File: config.mk
export PLATFORM = ihp-sg13g2
export DESIGN_NAME = serial_adder_driver_flat
export DESIGN_NICKNAME = d
export VERILOG_FILES = /design/src/rtl/serial_adder_driver_if.sv /design/src/rtl/serial_adder_driver.sv /design/src/flat_wrapper.sv
export SDC_FILE = /design/constraint.sdc
export NUM_CORES = 1
export LEC_CHECK = 0
export ABC_AREA = 1
export BUFFER_PORTS_ARGS = -buffer_cell sg13g2_buf_4
export CORE_ASPECT_RATIO = 0.5
export CORE_UTILIZATION = 25
export CTS_BUF_LIST = sg13g2_buf_2
export DETAILED_ROUTE_END_ITERATION = 12
export GPL_ROUTABILITY_DRIVEN = 0
export SLEW_MARGIN = 20
export SYNTH_ARGS = -nofsm -noshare
export SYNTH_HDL_FRONTEND = slang
export SYNTH_SLANG_ARGS = --single-unit
File: constraint.sdc
create_clock -name clk -period 1 [get_ports clk]
set_input_delay 0.05 -clock clk [delete_from_list [all_inputs] [get_ports clk]]
set_output_delay 0.05 -clock clk [all_outputs]
set_load 0.1 [all_outputs]
File: src/rtl/serial_adder_driver_if.sv
// Parallel-side handshake bundle for serial_adder_driver.
// Host drives start/operands; driver returns status and result.
interface serial_adder_driver_if #(
    parameter int WIDTH = 8
) ();
    logic             start;
    logic [WIDTH-1:0] op_a;
    logic [WIDTH-1:0] op_b;
    logic             busy;
    logic             done;
    logic [WIDTH:0]   result;
    logic             chk_err;

    modport master (
        output start, op_a, op_b,
        input  busy, done, result, chk_err
    );

    modport slave (
        input  start, op_a, op_b,
        output busy, done, result, chk_err
    );
endinterface

File: src/rtl/serial_adder_driver.sv
// Parallel host for a bit-serial Moore adder: streams operands LSB-first.
// Optional self-check enabled by defining SERIAL_ADDER_DRIVER_CHK_EN.
module serial_adder_driver #(
    parameter int WIDTH = 8
) (
    input  logic                 clk,
    input  logic                 rst_n,
    serial_adder_driver_if.slave bus,
    output logic                 ser_clr,
    output logic                 ser_a,
    output logic                 ser_b,
    input  logic                 ser_sum
);
    localparam int CW = $clog2(WIDTH + 1) + 1;
    localparam logic [CW-1:0] LAST = CW'(WIDTH);

    typedef enum logic [1:0] {
        IDLE,
        SHIFT,
        DRAIN,
        DONE
    } state_t;

    state_t           state;
    logic [WIDTH-1:0] a_sh;
    logic [WIDTH-1:0] b_sh;
    logic [WIDTH-1:0] acc;
    logic [CW-1:0]    cnt;
    logic             busy_q;
    logic             done_q;
    logic [WIDTH:0]   result_q;
    logic [WIDTH:0]   fin;

    // acc holds sum bits 0..WIDTH-1; the carry arrives last in DRAIN
    assign fin = {ser_sum, acc};

    always_ff @(posedge clk or negedge rst_n) begin
        if (!rst_n) begin
            state    <= IDLE;
            a_sh     <= '0;
            b_sh     <= '0;
            acc      <= '0;
            cnt      <= '0;
            busy_q   <= 1'b0;
            done_q   <= 1'b0;
            result_q <= '0;
            ser_clr  <= 1'b1;
            ser_a    <= 1'b0;
            ser_b    <= 1'b0;
        end else begin
            done_q <= 1'b0;
            unique case (state)
                IDLE: begin
                    if (bus.start) begin
                        a_sh    <= bus.op_a >> 1;
                        b_sh    <= bus.op_b >> 1;
                        ser_a   <= bus.op_a[0];
                        ser_b   <= bus.op_b[0];
                        acc     <= '0;
                        cnt     <= '0;
                        busy_q  <= 1'b1;
                        ser_clr <= 1'b0;
                        state   <= SHIFT;
                    end
                end
                SHIFT: begin
                    a_sh <= a_sh >> 1;
                    b_sh <= b_sh >> 1;
                    cnt  <= cnt + 1'b1;
                    // Moore latency: cycle cnt carries sum bit cnt-1
                    if (cnt != '0) begin
                        acc <= {ser_sum, acc[WIDTH-1:1]};
                    end
                    if (cnt == LAST) begin
                        ser_a <= 1'b0;
                        ser_b <= 1'b0;
                        state <= DRAIN;
                    end else begin
                        ser_a <= a_sh[0];
                        ser_b <= b_sh[0];
                    end
                end
                DRAIN: begin
                    result_q <= fin;
                    busy_q   <= 1'b0;
                    done_q   <= 1'b1;
                    ser_clr  <= 1'b1;
                    state    <= DONE;
                end
                DONE: begin
                    state <= IDLE;
                end
            endcase
        end
    end

    assign bus.busy   = busy_q;
    assign bus.done   = done_q;
    assign bus.result = result_q;

`ifdef SERIAL_ADDER_DRIVER_CHK_EN
    logic [WIDTH:0] ref_q;
    logic           chk_q;

    always_ff @(posedge clk or negedge rst_n) begin
        if (!rst_n) begin
            ref_q <= '0;
            chk_q <= 1'b0;
        end else begin
            if (state == IDLE && bus.start) begin
                ref_q <= {1'b0, bus.op_a} + {1'b0, bus.op_b};
            end
            if (state == DRAIN && ref_q != fin) begin
                chk_q <= 1'b1;
            end
        end
    end

    assign bus.chk_err = chk_q;
`else
    assign bus.chk_err = 1'b0;
`endif
endmodule

File: src/flat_wrapper.sv
// flat-port wrapper written by rule: the top's interface ports become plain ports
module serial_adder_driver_flat 
#(
    parameter int WIDTH = 8
)
  (clk, rst_n, ser_clr, ser_a, ser_b, ser_sum, bus_start, bus_op_a, bus_op_b, bus_busy, bus_done, bus_result, bus_chk_err);
  serial_adder_driver_if #(.WIDTH(WIDTH)) bus_i ();
  input  logic clk;
  input  logic rst_n;
  output logic ser_clr;
  output logic ser_a;
  output logic ser_b;
  input  logic ser_sum;
  input wire logic [$bits(bus_i.start)-1:0] bus_start;
  input wire logic [$bits(bus_i.op_a)-1:0] bus_op_a;
  input wire logic [$bits(bus_i.op_b)-1:0] bus_op_b;
  output wire logic [$bits(bus_i.busy)-1:0] bus_busy;
  output wire logic [$bits(bus_i.done)-1:0] bus_done;
  output wire logic [$bits(bus_i.result)-1:0] bus_result;
  output wire logic [$bits(bus_i.chk_err)-1:0] bus_chk_err;
  assign bus_i.start = bus_start;
  assign bus_i.op_a = bus_op_a;
  assign bus_i.op_b = bus_op_b;
  assign bus_busy = bus_i.busy;
  assign bus_done = bus_i.done;
  assign bus_result = bus_i.result;
  assign bus_chk_err = bus_i.chk_err;
  serial_adder_driver #(.WIDTH(WIDTH)) u_core (.clk(clk), .rst_n(rst_n), .bus(bus_i), .ser_clr(ser_clr), .ser_a(ser_a), .ser_b(ser_b), .ser_sum(ser_sum));
endmodule
=== After elaboration in Yosys (flattened, before gate mapping) ===
Index checks and enable logic that the tools add are counted.

* Bits in registers: 45
* Input bits: 20
* Output and inout bits: 15
* Logic and storage cells: 50

* $add $sub $neg: 1
* Equal/unequal tests: 7
* Mux-type cells: 23
* Reductions and logical operators: 8

{| class="wikitable"
|+ Operator list
! kind !! number
|-
| $pmux 8 s2 || 3
|-
| $mux 8 || 4
|-
| $pmux 5 s2 || 1
|-
| $pmux 1 s2 || 4
|-
| $pmux 2 s4 || 1
|-
| $mux 1 || 7
|-
| $reduce_and 2->1 || 3
|-
| $add 5x1->5 const B || 1
|-
| $eq 5x4->1 const B || 1
|-
| $mux 5 || 1
|-
| $reduce_bool 5->1 || 1
|-
| $eq 2x2->1 const B || 2
|-
| $mux 2 || 2
|-
| $ne 2x1->1 const B || 2
|-
| $reduce_bool 2->1 || 2
|-
| $reduce_and 3->1 || 1
|-
| $eq 2x1->1 const B || 1
|-
| $logic_not 2->1 || 1
|-
| $ne 2x2->1 const B || 1
|}

=== Logic depth before layout (Yosys ltp) ===
Gate-level depths: netlist (run 1).

* Word-level depth: 3
* Depth in mapped cells: 7
* Depth with buffers taken out: 7

=== Least setup slack after synthesis (run 1) ===
Ideal clock, no wire load.

* Path kind: reg2reg
* Start point: register u_core.state[0]
* End point: register u_core.acc[0]
* Arrival time: 0.624 ns
* Data required time: 0.882 ns
* Path slack: 0.258 ns
* Cell stages (with the launch flop): 7
* Buffers on the path: 0
* Clock period less this slack: 0.742 ns
* Cells stage by stage: dfrbpq_1 -> nand2_2 -> nor2_2 -> nand2_2 -> nand2_2 -> nand2_1 -> nand2_1

* Word-level cells in the longest chain between the ends: 3
* Elaborated cells on any way between the ends: 7
* Those cells by class: eq/ne: 3; mux: 1; reduce/logical: 3

{| class="wikitable"
|+ RTL lines
! what !! RTL line !! text
|-
| start: declaration || serial_adder_driver.sv:24 || <nowiki>state_t state;</nowiki>
|-
| start signal: assignment || serial_adder_driver.sv:39 || <nowiki>state <= IDLE;</nowiki>
|-
| start signal: assignment || serial_adder_driver.sv:63 || <nowiki>state <= SHIFT;</nowiki>
|-
| start signal: assignment || serial_adder_driver.sv:77 || <nowiki>state <= DRAIN;</nowiki>
|-
| $eq 2x1->1 / $logic_not 2->1 (equally long branches) || serial_adder_driver.sv:52 || <nowiki>unique case (state)</nowiki>
|-
| $ne 2x1->1 (no source line), or another cell as far along || n/a ||
|-
| $reduce_and 3->1 (no source line) || n/a ||
|-
| end signal: assignment || serial_adder_driver.sv:72 || <nowiki>acc <= {ser_sum, acc[WIDTH-1:1]};</nowiki>
|-
| end: declaration || serial_adder_driver.sv:27 || <nowiki>logic [WIDTH-1:0] acc;</nowiki>
|}

Several ways; a longest one is shown, not always the timed one.
A chain may end at the register's enable or synchronous reset.

=== Worst setup path in the final report (run 1) ===
* Start point: register u_core.state[1]
* End point: register u_core.a_sh[4]

* Word-level cells in the longest chain between the ends: 3
* Elaborated cells on any way between the ends: 6
* Those cells by class: eq/ne: 2; mux: 1; reduce/logical: 3

{| class="wikitable"
|+ RTL lines
! what !! RTL line !! text
|-
| $eq 2x1->1 / $logic_not 2->1 (equally long branches) || serial_adder_driver.sv:52 ||
|-
| $reduce_bool 2->1 (no source line) / $ne 2x2->1 (equally long branches) || n/a ||
|-
| $reduce_and 2->1 (no source line) || n/a ||
|-
| end signal: assignment || serial_adder_driver.sv:55 || <nowiki>a_sh <= bus.op_a >> 1;</nowiki>
|-
| end signal: assignment || serial_adder_driver.sv:67 || <nowiki>a_sh <= a_sh >> 1;</nowiki>
|-
| end: declaration || serial_adder_driver.sv:25 || <nowiki>logic [WIDTH-1:0] a_sh;</nowiki>
|}

Several ways; a longest one is shown, not always the timed one.

==> results of run 1 <==
==> flip-flops by register name (all words and copies together), names as in the netlist <==
signal / count
u_core.ser_a: 1
u_core.acc: 8
u_core.ser_clr: 1
u_core.state: 2
u_core.b_sh: 7
u_core.bus.result: 9
u_core.bus.done: 1
u_core.a_sh: 7
u_core.ser_b: 1
u_core.bus.busy: 1
u_core.cnt: 5
==> how the worst max path moves through the flow <==
stage                    start  slack (ns)  cells past startpoint        endpoint
6_report       u_core.state[1]        0.11                      6  u_core.a_sh[4]
4_1_cts        u_core.state[0]        0.03                      5  u_core.a_sh[2]
2_1_floorplan  u_core.state[0]        0.26                      6   u_core.acc[0]
5_1_grt        u_core.state[1]        0.02                      6    u_core.ser_a
3_3_place_gp   u_core.state[0]        0.10                      5  u_core.b_sh[4]
3_5_place_dp   u_core.state[0]        0.05                      5  u_core.a_sh[2]
==> timing repair <==
action / 4_1_cts / 5_1_grt
hold buffers: 16 / 2
gates resized for setup: 0 / 4
hold endpoints to repair: 17 / 2
endpoints found under the setup margin: 0 / 12
==> where the power goes <==
| group | switching, mW | internal [mW] |
|---|---|---|
| clock network | 0.371 | 0.193 |
| logic | 1.71 | 0.812 |
| registers | 0.274 | 3.28 |
==> worst max-delay path: cells and delay by family (launching register included) <==
kind / cells / cell delay (ns)
flops: 1 / 0.22
simple gates: 1 / 0.09
buf+inv: 3 / 0.27
compound gates: 2 / 0.18
==> synth_stat cells (2+ instances only) <==
cell / instances / area share [%]
nor2_2: 3 / 0.94
inv_1: 31 / 4.9
dfrbpq_1: 43 / 61
o21ai_1: 19 / 5.0
nand2_2: 3 / 0.94
inv_4: 2 / 0.63
nand2_1: 30 / 6.3
buf_2: 8 / 2.1
a21oi_1: 15 / 3.9
nand3_1: 16 / 4.2
nor2_1: 21 / 4.4
a22oi_1: 12 / 3.8
==> metrics by stage <==
stage	area [um^2]	total power, mW	std cells	utilization (%)	setup slack (ns)
after floorplan	3460	5.32	210	-	0.258
after global placement	4070	6.02	258	30.9	0.102
after detailed placement	4070	6.08	258	30.9	0.0520
after CTS	4440	6.66	288	33.7	0.0276
after global routing	4480	7.00	290	34.0	0.0243
final	4480	6.63	290	34.0	0.108
==> routing by layer <==
metal   up-vias  global-route usage [%]
Metal4        0                   0.113
Metal5        -                       0
Metal1      862                       -
Metal3       24                    5.50
Metal2      735                    9.92
==> logic make-up after synthesis <==
| logic type | count (synthesis) | synth area share (%) |
|---|---|---|
| AOI/OAI and AO/OA | 46 | 12.7 |
| buffers and inverters | 43 | 8.02 |
| DFF | 43 | 60.8 |
| other | 1 | 0.210 |
| muxes | 1 | 0.524 |
| and+or+nand+nor | 76 | 17.8 |
==> layout make-up <==
class,count,share of cell area (%)
Sequential cell,43,47.0
Multi-Input combinational cell,123,24.0
Timing Repair Buffer,75,22.0
Inverter,34,4.41
Clock buffer,9,1.82
Clock inverter,5,0.607
Tie cell,1,0.162
==> run_results.csv, run 1 <==
group,metric,value,unit
final_layout,drive_gt1_share,22.1,%
sta,fin_skew,0.00674,ns
sta,fin_tns_setup,0,ns
clock_network,cts_max_level,3,
outcome,status,"finished, final reports clean",
sta,fmax,1.12,GHz
critical_path,critPathCaptureType,"flip-flop",
sta,worstMarginPinSlew,0.224,ns
final_layout,layout_common_cells,"dfrbpq_1 (42), inv_1 (36), buf_4 (34)",
global_route,grt_pass1_wl,10000,um
routing,via_per_inst,5.59,
global_route,antenna_found_initial,0,
final_layout,nNetsFinal,307,
critical_path,timing.rr.end,"u_core.a_sh[4]",
yosys,ys_types,19,
critical_path,start_kind,"flip-flop",
routing,wl_metal4,70,um
sta,drv_fanout,0,
clock_network,clock_sinks,43,
critical_path,crit_chain,"inv_4 > nand2_2 > inv_1 > buf_1 > a22oi_1 > o21ai_1",
floorplanning,core,13200,um^2
floorplanning,fp.dieW,201,um
hold_path,holdCritStartpoint,"bus_start",
sta,rsz0062_at_grt,"false",
clock_network,cts_buffer_depth,2,
sta,setup_viol,0,
critical_path,r2r_cells,6,
routing,drc,0,
sta,post-route-period-util,89.2,%
yosys,syn_avg_cell_area,16.5,um^2
floorplanning,taps,0,
hold_path,whs_endpoint,"u_core.bus.busy",
sta,fin_hold_ws,0.0752,ns
yosys,ys_seq_area_share,60.8,%
hold_path,whs_path_depth,5,
routing,dr_wl_metal3,2620,um
sta,slew_viol_final,0,
routing,drt-total-wl,6330,um
placed_design,place_hpwl,4830,um
floorplanning,pin_count,35,
hold_path,holdCritPathClass,"in2reg",
clock_network,root_buffer,"buf_2",
clock_network,tritoncts,"built",
yosys,syn-cell-area,3460,um^2
floorplanning,rows,21,
routing,drt_iter0_markers,58,
global_route,grt_pass1_vias,1689,
yosys,synthCells,210,
clock_network,clk_pin_slew,0.07,ns
run,maxCapViolations,0,
final_layout,num-fill-cells,867,
clock_network,clk_latency,0.26,ns
yosys,ys_warn_count,1,
critical_path,r2r_slack,0.11,ns
routing,route.vias.total,1621,
placed_design,io_buffers,33,
critical_path,r2r_start,"u_core.state[1]",
power,p_leak,568,nW
global_route,gr-usage-all-layers,3.76,%
sta,min_period,0.892,ns
yosys,synth-main-ff-cell,"dfrbpq_1",
final_layout,layout_commonest_cell,"dfrbpq_1",
routing,wl_per_cell,21.8,um
final_layout,antennaDiodeCount,0,
clock_network,postCtsSetupRepairBufs,0,
floorplanning,die_h,118,um
routing,dr.pass1.iters,4,
critical_path,worst-endpoint-required,1.13,ns
global_route,overflow,0,
clock_network,numCtsBuffers,9,
critical_path,critPathSlowestCell,"dfrbpq_1",
floorplanning,start_util,26.3,%
final_layout,area_growth,29.4,%
routing,top_layer,"Metal4",
critical_path,cp_max_fo,8,
critical_path,critPathArrivalTime,1.02,ns
critical_path,path_class,"reg2reg",
yosys,ys_seq_elements,43,
floorplanning,die-area,23800,um^2
routing,wl_metal2,3630,um
sta,hold_violations,0,
final_layout,seqCellArea,2110,um^2
power,pwr_density_cell,1480,nW/um^2
power,peakVddDrop,12.3,mV
critical_path,cpPeakStageDelay,0.22,ns
yosys,syn_nets,230,
sta,slew_headroom,91.1,%
global_route,grt_max_degree,9,
routing,ant_nets,0,
final_layout,multiInputGateArea,1080,um^2
No activity file was read; power rests on OpenSTA's default activity.
==> run 2: changes to the inputs <==
CORE_MARGIN = 20   (was not set)
clock period = 1.15 ns   (was 1 ns; I/O delays follow)
==> run_results.csv, run 2 (synthesis results as in run 1) <==
group,metric,value,unit
outcome,status,"finished, final reports clean",
global_route,grt_max_degree,9,
critical_path,path_class,"reg2reg",
clock_network,cts_max_level,3,
global_route,globalRoutemetal3Util,5.61,%
global_route,grt_pass1_vias,1717,
global_route,busiest_layer,"Metal2",
clock_network,cts_buffer_depth,2,
floorplanning,fp.dieW,206,um
clock_network,postCtsSetupRepairBufs,0,
floorplanning,core,13200,um^2
hold_path,holdCritStartpoint,"bus_op_a[5]",
floorplanning,rows,21,
floorplanning,taps,0,
final_layout,seqCellArea,2110,um^2
global_route,antenna_found_initial,0,
critical_path,r2r_slack,0.16,ns
routing,via_per_inst,5.45,
run,maxCapViolations,0,
placed_design,io_buffers,33,
critical_path,cp_max_fo,8,
floorplanning,die_h,123,um
hold_path,whs_path_depth,3,
sta,drv_fanout,0,
routing,ant_nets,0,
floorplanning,start_util,26.3,%
clock_network,tritoncts,"built",
sta,post-route-period-util,85.7,%
sta,hold_violations,0,
routing,drt_iter0_markers,34,
floorplanning,pin_count,35,
global_route,overflow,0,
final_layout,drive_gt1_share,19.5,%
sta,fmax,1.01,GHz
clock_network,cts_resized,0,
placed_design,place_inst,257,
critical_path,r2r_start,"u_core.state[0]",
sta,min_period,0.985,ns
routing,dr.pass1.iters,4,
routing,wl_per_cell,21.8,um
critical_path,critPathArrivalTime,1.12,ns
critical_path,timing.rr.end,"u_core.ser_a",
placed_design,place_ws,0.178,ns
routing,drc,0,
final_layout,fin_cells,287,
power,pwr_density_cell,1290,nW/um^2
routing,drt-total-wl,6250,um
critical_path,start_kind,"flip-flop",
final_layout,design_area,4420,um^2
hold_path,holdCritPathClass,"in2reg",
critical_path,critPathCaptureType,"flip-flop",
clock_network,clock_sinks,43,
power,p_leak,574,nW
final_layout,layout_commonest_cell,"dfrbpq_1",
critical_path,r2r_cells,5,
sta,setup_viol,0,
critical_path,worst-endpoint-required,1.29,ns
placed_design,dpl_cell_area,4050,um^2
clock_network,clk_pin_slew,0.06,ns
final_layout,nNetsFinal,304,
sta,setup_ws,0.165,ns
placed_design,place_hpwl,4910,um
power,power.total,5.71,mW
routing,route.vias.total,1563,
clock_network,clk_latency,0.26,ns
sta,slew_headroom,91.3,%
final_layout,finish.utilization,33.5,%
final_layout,multiInputGateArea,1070,um^2
hold_path,whs_endpoint,"u_core.a_sh[4]",
power,peakVddDrop,11.2,mV
global_route,grt_use_metal2,8.66,%
sta,fin_tns_setup,0,ns
sta,slew_viol_final,0,
sta,fin_skew,0.00829,ns
global_route,gr-usage-all-layers,3.48,%
clock_network,root_buffer,"buf_2",
final_layout,largest_reg_flops,9,
final_layout,area_growth,27.7,%
clock_network,numCtsBuffers,9,
final_layout,antennaDiodeCount,0,
global_route,grt_pass1_wl,10100,um
final_layout,layout_common_cells,"dfrbpq_1 (43), inv_1 (36), buf_4 (33)",
sta,fin_hold_ws,0.0312,ns
final_layout,num-fill-cells,858,
sta,worstMarginPinSlew,0.219,ns
floorplanning,die-area,25400,um^2
global_route,metal4_usage,0,%
sta,rsz0062_at_grt,"false",
==> run 2: power by group <==
group          switching, mW  internal, mW  total [mW]
clock                  0.321         0.168       0.489
sequential             0.234          2.85        3.08
combinational           1.47         0.667        2.14
==> run 2: critical path: stages, from the launching register on <==
cell and delay [ns]:
dfrbpq_1 0.25, nand2_2 0.13, inv_1 0.15, buf_2 0.16, nand3_1 0.10, a21oi_1 0.08
==> run 2: layout make-up <==
class / instances / share of cell area (%)
flip-flops and latches: 43 / 47.6
repair buffers: 72 / 21.0
clock inverters: 5 / 0.616
tie cells: 1 / 0.164
clock buffers: 9 / 1.85
multi-input cells: 123 / 24.3
inverters: 34 / 4.47
==> run 2: worst max-delay path by stage <==
stage                     from             end  depth (start not counted)
3_5_place_dp   u_core.state[0]    u_core.ser_a                          5
5_1_grt        u_core.state[0]    u_core.ser_a                          5
4_1_cts        u_core.state[0]    u_core.ser_a                          5
3_3_place_gp   u_core.state[0]  u_core.a_sh[2]                          5
2_1_floorplan  u_core.state[0]   u_core.acc[0]                          6
6_report       u_core.state[0]    u_core.ser_a                          5
==> run 2: per-layer routing <==
| metal | up-vias | wire length (um) |
|---|---|---|
| Metal1 | 861 | - |
| Metal2 | 682 | 3520 |
| Metal3 | 20 | 2700 |
| Metal4 | 0 | 36 |
| Metal5 | - | 0 |
==> run 2: what timing repair did <==
item                       4_1_cts  5_1_grt
hold buffers                    15        1
hold endpoints to repair        15        1
setup endpoints to repair        0        0
